### src/rtl/clock_divider_multi.sv
// Multi-channel programmable clock divider: per-channel tick pulses and 50% squares
// with shadowed divisors that take effect at wrap or sync_clear, plus a free-running count.
module clock_divider_multi #(
  parameter int unsigned WIDTH       = 32,
  parameter int unsigned CHANNELS    = 4,
  parameter int unsigned DEFAULT_DIV = 24999999
) (
  input  logic                                         clock,
  input  logic                                         reset,
  input  logic                                         enable,
  input  logic                                         sync_clear,
  input  logic                                         wr_en,
  input  logic [((CHANNELS > 1) ? $clog2(CHANNELS) : 1)-1:0] wr_chan,
  input  logic [WIDTH-1:0]                             wr_div,
  output logic [CHANNELS-1:0]                          tick,
  output logic [CHANNELS-1:0]                          square,
  output logic [WIDTH-1:0]                             free_count
);

  localparam int unsigned WC = (CHANNELS > 1) ? $clog2(CHANNELS) : 1;
  localparam logic [WIDTH-1:0] DEF_DIV = WIDTH'(DEFAULT_DIV);

  logic [WIDTH-1:0]    r_cnt   [CHANNELS];
  logic [WIDTH-1:0]    r_act   [CHANNELS];
  logic [WIDTH-1:0]    r_shd   [CHANNELS];
  logic [CHANNELS-1:0] r_tick;
  logic [CHANNELS-1:0] r_square;
  logic [WIDTH-1:0]    r_free;

  logic [CHANNELS-1:0] w_hit;
  logic [CHANNELS-1:0] w_wrap;
  logic [WIDTH-1:0]    w_next_div [CHANNELS];

  // Out-of-range channel indices match no channel, so those writes drop naturally.
  // A write landing on a wrap/clear edge bypasses the shadow into the active divisor.
  always_comb begin
    w_hit  = '0;
    w_wrap = '0;
    for (int ch = 0; ch < int'(CHANNELS); ch++) begin
      w_next_div[ch] = r_shd[ch];
      w_hit[ch]      = wr_en && (wr_chan == WC'(ch));
      w_wrap[ch]     = (r_cnt[ch] == r_act[ch]);
      if (w_hit[ch]) w_next_div[ch] = wr_div;
    end
  end

  // Per-channel counters; sync_clear outranks counting, enable gates counting only.
  always_ff @(posedge clock or negedge reset) begin
    if (!reset) begin
      for (int ch = 0; ch < int'(CHANNELS); ch++) begin
        r_cnt[ch] <= '0;
        r_act[ch] <= DEF_DIV;
        r_shd[ch] <= DEF_DIV;
      end
      r_tick   <= '0;
      r_square <= '0;
    end else begin
      for (int ch = 0; ch < int'(CHANNELS); ch++) begin
        if (sync_clear) begin
          r_cnt[ch]    <= '0;
          r_tick[ch]   <= 1'b0;
          r_square[ch] <= 1'b0;
          r_act[ch]    <= w_next_div[ch];
        end else if (enable) begin
          if (w_wrap[ch]) begin
            r_cnt[ch]    <= '0;
            r_tick[ch]   <= 1'b1;
            r_square[ch] <= ~r_square[ch];
            r_act[ch]    <= w_next_div[ch];
          end else begin
            r_cnt[ch]  <= r_cnt[ch] + WIDTH'(1);
            r_tick[ch] <= 1'b0;
          end
        end else begin
          r_tick[ch] <= 1'b0;
        end
        if (w_hit[ch]) r_shd[ch] <= wr_div;
      end
    end
  end

  // Legacy free-running count, cleared only by reset.
  always_ff @(posedge clock or negedge reset) begin
    if (!reset) r_free <= '0;
    else        r_free <= r_free + WIDTH'(1);
  end

  assign tick       = r_tick;
  assign square     = r_square;
  assign free_count = r_free;

endmodule

### config.mk
export PLATFORM = ihp-sg13g2
export DESIGN_NAME = clock_divider_multi
export DESIGN_NICKNAME = d
export VERILOG_FILES = /design/src/rtl/clock_divider_multi.sv
export SDC_FILE = /design/constraint.sdc
export NUM_CORES = 1
export LEC_CHECK = 0
export BUFFER_PORTS_ARGS = -buffer_cell sg13g2_buf_2
export CORE_UTILIZATION = 65
export CTS_CLUSTER_SIZE = 4
export DETAILED_ROUTE_END_ITERATION = 12
export PLACE_DENSITY = 0.9
export SETUP_SLACK_MARGIN = 0.2
export SYNTH_ARGS = -nofsm -noshare
export SYNTH_HDL_FRONTEND = slang
export SYNTH_SLANG_ARGS = --single-unit
### constraint.sdc
create_clock -name clock -period 2.5 [get_ports clock]
set_clock_uncertainty 0.05 [all_clocks]
set_input_delay 0.5 -clock clock [delete_from_list [all_inputs] [get_ports clock]]
set_output_delay 0.5 -clock clock [all_outputs]
set_load 0.005 [all_outputs]
Word-level counts from Yosys, hierarchy flattened
Index checks and enable logic that the tools add are counted.
{"block": "word_totals", "regBits": 424, "output_inout_bits": 40, "elab_cells": 100}
{"block": "op_classes", "addsub": 5, "eq_ne": 7, "mux": 52, "bitwise_logic": 4, "n_reduce_logical": 14}
{"operator": "32-bit 2-to-1 mux", "count": 28}
{"operator": "32-bit by 1-bit adder with 32-bit output (second input constant)", "count": 5}
{"operator": "32-bit == test", "count": 4}
{"operator": "1-bit 2-to-1 mux", "count": 24}
{"operator": "2-bit nonzero test", "count": 5}
{"operator": "2-bit AND reduction", "count": 4}
{"operator": "2-bit == test (second input constant)", "count": 2}
{"operator": "1-bit logical AND", "count": 4}
{"operator": "1-bit NOT", "count": 4}
{"operator": "2-bit by 1-bit == test with 1-bit output (second input constant)", "count": 1}
{"operator": "2-bit logical NOT", "count": 1}

Depth between registers and ports, before layout
Gate-level depths: netlist (run 1).
{"block": "logic_depth", "ltp_word": 6, "depth_mapped": 11, "mapped_depth_nobuf": 6}

Worst setup path before layout (run 1)
No wires, ideal clock.
{"block": "synth_path", "kind": "input to register", "from": "in enable", "to": "reg r_cnt[52] in the netlist's numbering", "setup_ps": 121, "arrival_time_ps": 1482, "required_time_ps": 2329, "setup_slack_ps": 847, "cell_stages": 9, "cell_sequence": "buf_2 -> nor2_1 -> buf_2 -> nor4_2 -> and4_1 -> buf_1 -> nand3_1 -> xor2_1 -> nor2_1"}
{"block": "synth_via", "elab_chain_cells": 1}
{"element": "start: declaration", "line": "10", "text": "input logic enable,"}
{"element": "2-bit nonzero test (no line)"}
{"element": "end signal: indexed assignment", "line": "71", "text": "r_cnt[ch] <= r_cnt[ch] + WIDTH'(1);"}
{"element": "end: declaration", "line": "23", "text": "logic [WIDTH-1:0] r_cnt [CHANNELS];"}
No other way between the ends.
A chain may end at the register's enable or synchronous reset.

Final worst setup path (run 1)
{"block": "layout_path", "from": "reg r_cnt[68] in the netlist's numbering", "to": "reg r_cnt[80] in the netlist's numbering"}
{"block": "layout_via", "elab_chain_cells": 4, "word_cells_on_any_way": 5, "classes_between": "add/sub (1); eq/ne (1); mux (3)"}
{"element": "32-bit by 1-bit adder with 32-bit output or 32-bit == test (tied branches)", "line": "71, 42"}
{"element": "32-bit 2-to-1 mux (*)", "line": "65", "text": "if (w_wrap[ch]) begin"}
{"element": "32-bit 2-to-1 mux (*)", "line": "64", "text": "end else if (enable) begin"}
{"element": "32-bit 2-to-1 mux (*)", "line": "59", "text": "if (sync_clear) begin"}
Every way passes the cells marked *; elsewhere a longest branch is shown, timed or not. The select of a mux whose other input is x is not followed.

==> results.json, run 1 <==
{
  "status": "finished with violations",
  "violations": "max-fanout violations",
  "crit_family": "simple AND/OR/NAND/NOR gates",
  "top_layer": "Metal5",
  "rr_endpoint": "r_cnt[80]",
  "ioPinCount": 79,
  "wl_metal4_microns": 9094,
  "crit_path_cell_trace": "xor2_1 -> nand4_1 -> nor4_2 -> nand2_2 -> o21ai_1 -> buf_2 -> buf_1 -> buf_1 -> nor2_1",
  "reg2reg_depth": 9,
  "drc": 0,
  "grt_pass1_vias": 14590,
  "syn_inst": 1756,
  "syn_to_final_growth_pct": 16.47,
  "antenna_found_initial": 0,
  "required_ns": 2.74,
  "cap_violations": 0,
  "wirelength_metal2_microns": 40840,
  "nWellTaps": 0,
  "cts_buffer_depth": 3,
  "initial_core_util_pct": 65.69,
  "yosys-top-cells-area": "dfrbpq_1, mux2_1, xor2_1, xnor2_1, nand2_1",
  "syn_nets": 1795,
  "whs_endpoint": "free_count[31]",
  "slew_violations": 0,
  "synth_cell_types": 32,
  "fin_ws_ns": 0.1884,
  "worstMarginPinSlew_ns": 0.5088,
  "wl_per_cell_microns": 40.69,
  "clock_latency_ns": 0.42,
  "fillers": 1677,
  "metal3_length_microns": 29250,
  "setup_viol": 0,
  "power_leakage_nw": 1266,
  "drt_iter0_markers": 1416,
  "pre_cts_slack_ns": 0.3485,
  "hold_depth": 1,
  "yosysWarnings": 1,
  "grt_max_degree": 17,
  "cts.sinks": 424,
  "worstHoldStart": "free_count[31]",
  "endpoint_kind": "flop",
  "ys_seq_area_share_pct": 57.13,
  "antenna_cells": 0,
  "cp.buffers_inverters": 3,
  "fp-row-count": 62,
  "post-route-period-util_pct": 92.46,
  "path_common_cell": "buf_1",
  "hold_viol": 0,
  "grt_usage_pct": 13.79,
  "numCtsBuffers": 123,
  "cp_max_fo": 8,
  "drive_above_1_share_pct": 13.40,
  "cts-root-buf": "buf_8",
  "fp.dieArea_sq_um": 73710,
  "ant_nets": 0,
  "grt_overflow": 0,
  "critPathLaunchType": "flop",
  "finalNetCount": 1983,
  "wl_microns": 79260,
  "syn_area_per_cell_sq_um": 20.70,
  "coreArea_sq_um": 55350,
  "fin_crit_ns": 2.312,
  "reg2reg_slack_ns": 0.19,
  "syn_area_sq_um": 36360,
  "rsz0062_at_grt": "no",
  "slew_headroom_pct": 79.71,
  "yosysTopAreaCellShare_pct": 57.13,
  "cts_tree": "built",
  "hp-class": "flop to flop",
  "crit_path_max_incr_delay_ns": 0.32,
  "h-tree-depth": 4,
  "crit_type": "flop to flop",
  "ys_ff_latch": 424,
  "cp_num_cells": 9,
  "synth_area_leader_cell": "dfrbpq_1",
  "num_vias": 15100,
  "hpwlAfterDp_microns": 49410,
  "tns_ns": 0,
  "drt-vias-per-instance": 7.751,
  "max-vdd-ir-drop_mv": 5.775,
  "grt_pass1_wl_microns": 117000,
  "clkSlewWorstSetupHoldPaths_ns": 0.02,
  "cpMaxStageDelayCell": "nor4_2",
  "power_density_nw_per_um2": 521.5,
  "drv_fanout": 1,
  "gp_congestion": 0.5237,
  "port-buffer-count": 78,
  "drtPass1Iterations": 5,
  "cp.arrival_ns": 2.55,
  "holdWs_ns": 0.2280,
  "max_freq_ghz": 0.4326,
  "reg2reg_from": "r_cnt[68]",
  "die_w_microns": 271.5,
  "fp.dieH_microns": 271.5
}
==> placed cells by master (no fill, tap or decap), drive strengths merged, types with 6 or more instances in the layout <==
master  netlist  routed
and3         19      19
xnor2       121     121
nand4        89      89
o21ai        90      90
nor2b         9       9
and4         22      22
nand3        52      52
nand2       145     145
nor2        139     139
nand2b        8       8
mux2        193     193
buf         195     387
and2         15      15
dfrbpq      424     424
a21o          6       6
a21oi        15      15
xor2        143     143
nor3         16      16
nor4         22      22
inv          12      12
==> cells by family after synthesis <==
kind of cell              synth area share [%]
AOI/OAI and AO/OA                        2.979
xor gates and xnor gates                 10.54
buffers and inverters                    5.839
DFF                                      57.13
muxes                                    9.632
and+or+nand+nor                          13.87
==> layout make-up <==
class	count	area [sq um]	area share (%)
flip-flops and latches	424	20770	49.05
repair buffers	258	2195	5.185
clock buffers	129	5830	13.77
inverters	12	65.32	0.1543
multi-input cells	1125	13480	31.84
==> stage by stage <==
| stage | utilization (%) | cells | total power, mW | instance area, sq um |
|---|---|---|---|---|
| 2_1_floorplan | - | 1756 | 11.24 | 36360 |
| 3_3_place_gp | 65.85 | 1813 | 11.71 | 36450 |
| 3_5_place_dp | 65.85 | 1813 | 11.77 | 36450 |
| 4_1_cts | 76.40 | 1943 | 22.01 | 42280 |
| 5_1_grt | 76.51 | 1948 | 22.47 | 42340 |
| 6_report | 76.51 | 1948 | 22.08 | 42340 |
==> worst max-delay path by stage <==
stage,startpoint,endpoint,slack [ns]
after global routing,r_cnt[67],r_cnt[80],0.13
final,r_cnt[68],r_cnt[80],0.19
after CTS,r_cnt[68],r_cnt[80],0.24
after floorplan,enable,r_cnt[52],0.85
after detailed placement,sync_clear,r_cnt[83],0.35
after global placement,sync_clear,r_cnt[83],0.40
==> power by group <==
part | total (mW) | internal [mW] | switching (mW)
clock | 10.2 | 7.42 | 2.79
combinational | 1.32 | 0.591 | 0.726
sequential | 10.6 | 10.2 | 0.370
==> timing repair <==
action	4_1_cts	5_1_grt
pin swaps	1	2
hold buffers	0	0
setup buffers	1	5
gates resized for setup	0	2
endpoints found under the setup margin	17	75
cloned	0	0
==> routing by layer <==
layer   vias to the layer above  track usage, %
Metal1                     6629               -
Metal2                     7353           37.29
Metal3                     1098           17.88
Metal4                       19           2.207
Metal5                        -               0
==> cells in the mapped netlist (all sizes together) <==
cell / count
mux2: 193
nor3: 16
or3: 4
nand4: 89
and4: 22
nor2b: 9
a21o: 6
and2: 15
nand2: 145
nand2b: 8
a21oi: 15
nand3b: 4
or4: 5
a22oi: 5
nand3: 52
o21ai: 90
xnor2: 121
dfrbpq: 424
nor4: 22
buf: 195
nor2: 139
inv: 12
and3: 19
or2: 3
xor2: 143
==> flip-flops by register name, indices dropped and copies added (netlist names) <==
register and cells:
free_count 32, r_act 128, r_cnt 128, r_shd 128, square 4, tick 4
(Power assumes the default switching activity.)
==> run 2: changes to the inputs <==
- BUFFER_PORTS_ARGS: -buffer_cell sg13g2_buf_2 -> unset
- DONT_BUFFER_PORTS: unset -> 1
- PLACE_DENSITY: 0.9 -> 0.88
- TNS_END_PERCENT: unset -> 100
==> run 2 against run 1 <==
Net effect: design area fell by 3.4%; utilization shrank 2.6 points; the flow still finishes with violations (max-fanout violations); clock power about the same; non-clock buffer count down 163; critical endpoint is now r_act[87]; highest routed layer unchanged; maximum frequency is 4.3% higher; setup slack gained 0.096 ns; critical path type unchanged; register-to-register slack improved by 0.096 ns.
==> results.json, run 2 (synthesis results as in run 1) <==
{
  "grt_max_degree": 425,
  "status": "finished with violations",
  "clkSlewWorstSetupHoldPaths_ns": 0.02,
  "coreArea_sq_um": 55350,
  "wl_microns": 72190,
  "crit_path_max_incr_delay_ns": 0.30,
  "initial_core_util_pct": 65.69,
  "reg2reg_from": "r_cnt[67]",
  "die_w_microns": 271.5,
  "fp.dieH_microns": 271.5,
  "h-tree-depth": 4,
  "rsz0062_at_grt": "no",
  "cts-root-buf": "buf_8",
  "grt_pass1_wl_microns": 107400,
  "power_leakage_nw": 1313,
  "rr_endpoint": "r_act[87]",
  "antenna_found_initial": 0,
  "hold_buffers": 0,
  "grt_pass1_vias": 13520,
  "reg2reg_depth": 9,
  "ant_nets": 0,
  "reg2reg_slack_ns": 0.28,
  "cp.arrival_ns": 2.44,
  "fp.dieArea_sq_um": 73710,
  "cts.sinks": 424,
  "max-vdd-ir-drop_mv": 13.98,
  "drive_above_1_share_pct": 8.908,
  "syn_to_final_growth_pct": 12.46,
  "antenna_cells": 0,
  "drc": 0,
  "cpMaxStageDelayCell": "nor4_1",
  "wl_metal4_microns": 6077,
  "num_vias": 13900,
  "hold_depth": 1,
  "cts_tree": "built",
  "required_ns": 2.72,
  "multi_input_area_sq_um": 13480,
  "hp-class": "input pin to flop",
  "wirelength_metal2_microns": 38270,
  "numCtsBuffers": 123,
  "fin_ws_ns": 0.2846,
  "hpwlAfterDp_microns": 43760,
  "clock_latency_ns": 0.41,
  "reg_top3": "r_act: 128 flops, r_cnt: 128 flops, r_shd: 128 flops",
  "whs_endpoint": "square[1]",
  "endpoint_kind": "flop",
  "post-route-period-util_pct": 88.62,
  "fillers": 1869,
  "seqCellArea_sq_um": 20770,
  "metal3_length_microns": 27830,
  "drt_iter0_markers": 1135,
  "fp-row-count": 62,
  "drv_fanout": 1,
  "finalNetCount": 1820,
  "tns_ns": 0,
  "wl_per_cell_microns": 40.44,
  "holdWs_ns": 0.1010,
  "fin_crit_ns": 2.215,
  "drtPass1Iterations": 5,
  "drt-vias-per-instance": 7.785,
  "cap_violations": 0,
  "ioPinCount": 79,
  "crit_type": "flop to flop",
  "power_density_nw_per_um2": 533.3,
  "max_freq_ghz": 0.4514,
  "grt_usage_pct": 12.67,
  "setup_viol": 0,
  "slew_headroom_pct": 59.10,
  "hold_viol": 0,
  "port-buffer-count": 0,
  "final_cell_mix": "dfrbpq_1, mux2_1, xor2_1, nand2_1, nor2_1",
  "cp_max_fo": 8,
  "pre_cts_slack_ns": 0.3389,
  "crit_path_cell_trace": "xor2_1 -> nand4_1 -> nor4_1 -> nand2_2 -> o21ai_1 -> buf_2 -> buf_8 -> buf_1 -> mux2_1",
  "final_common_cell": "dfrbpq_1",
  "gp_congestion": 0.5007,
  "slew_violations": 0,
  "nWellTaps": 0,
  "critPathLaunchType": "flop",
  "grt_overflow": 0,
  "worstHoldStart": "sync_clear",
  "cts_buffer_depth": 3,
  "violations": "max-fanout violations",
  "worstMarginPinSlew_ns": 1.026
}
[run 2: changes by cell type in the layout (fill, tap and decap cells not counted)]
cell / before / now
buf_2: 105 / 12
buf_1: 141 / 80
buf_4: 7 / 2
buf_8: 6 / 2
nand2_1: 142 / 141
nand2_2: 3 / 4
nor4_1: 13 / 14
nor4_2: 9 / 8
[run 2: routing by layer]
metal	track usage [%]	vias up	share of wire (%)
Metal1	-	6309	-
Metal2	33.82	6821	53
Metal3	17.15	763	39
Metal4	1.572	4	8.4
Metal5	0	-	0.017
[run 2: stage by stage]
| stage | utilization [%] | cell area (sq um) | power [mW] | instances |
|---|---|---|---|---|
| floorplan | - | 36360 | 11.24 | 1756 |
| global placement | 63.25 | 35010 | 11.49 | 1654 |
| detailed placement | 63.25 | 35010 | 11.56 | 1654 |
| CTS | 73.78 | 40830 | 21.75 | 1783 |
| global route | 73.87 | 40880 | 22.19 | 1785 |
| finish | 73.87 | 40880 | 21.80 | 1785 |
[run 2: timing repair]
item                       4_1_cts  5_1_grt
gates resized for setup          0        3
setup buffers                    0        2
setup endpoints to repair        0       80
[run 2: cell type report]
type                            instances  share of cell area (%)
Sequential cell                       424                   50.81
Clock buffer                          129                   14.26
Multi-Input combinational cell       1125                   32.96
Timing Repair Buffer                   95                   1.815
Inverter                               12                  0.1598
[run 2: how the worst max path moves through the flow]
| stage | cells after the start | end | slack (ns) | startpoint |
|---|---|---|---|---|
| final | 9 | r_act[87] | 0.28 | r_cnt[67] |
| after global routing | 9 | r_act[87] | 0.18 | r_cnt[67] |
| after CTS | 9 | r_cnt[83] | 0.21 | r_cnt[67] |
| after detailed placement | 9 | r_cnt[87] | 0.34 | r_cnt[67] |
| after global placement | 9 | r_cnt[87] | 0.55 | r_cnt[67] |
| after floorplan | 9 | r_cnt[52] | 0.85 | enable |
[run 2: power by group]
group / switching [mW] / internal, mW
logic: 0.537 / 0.547
registers: 0.346 / 10.2
clock network: 2.76 / 7.42
[run 2: critical path: cells and delay by family, from the launching register on]
family	cells	cell delay, ns
muxes	1	0.24
buffers and inverters	3	0.45
AOI/OAI and AO/OA	1	0.17
xor gates and xnor gates	1	0.24
and+or+nand+nor	3	0.68
DFF	1	0.25
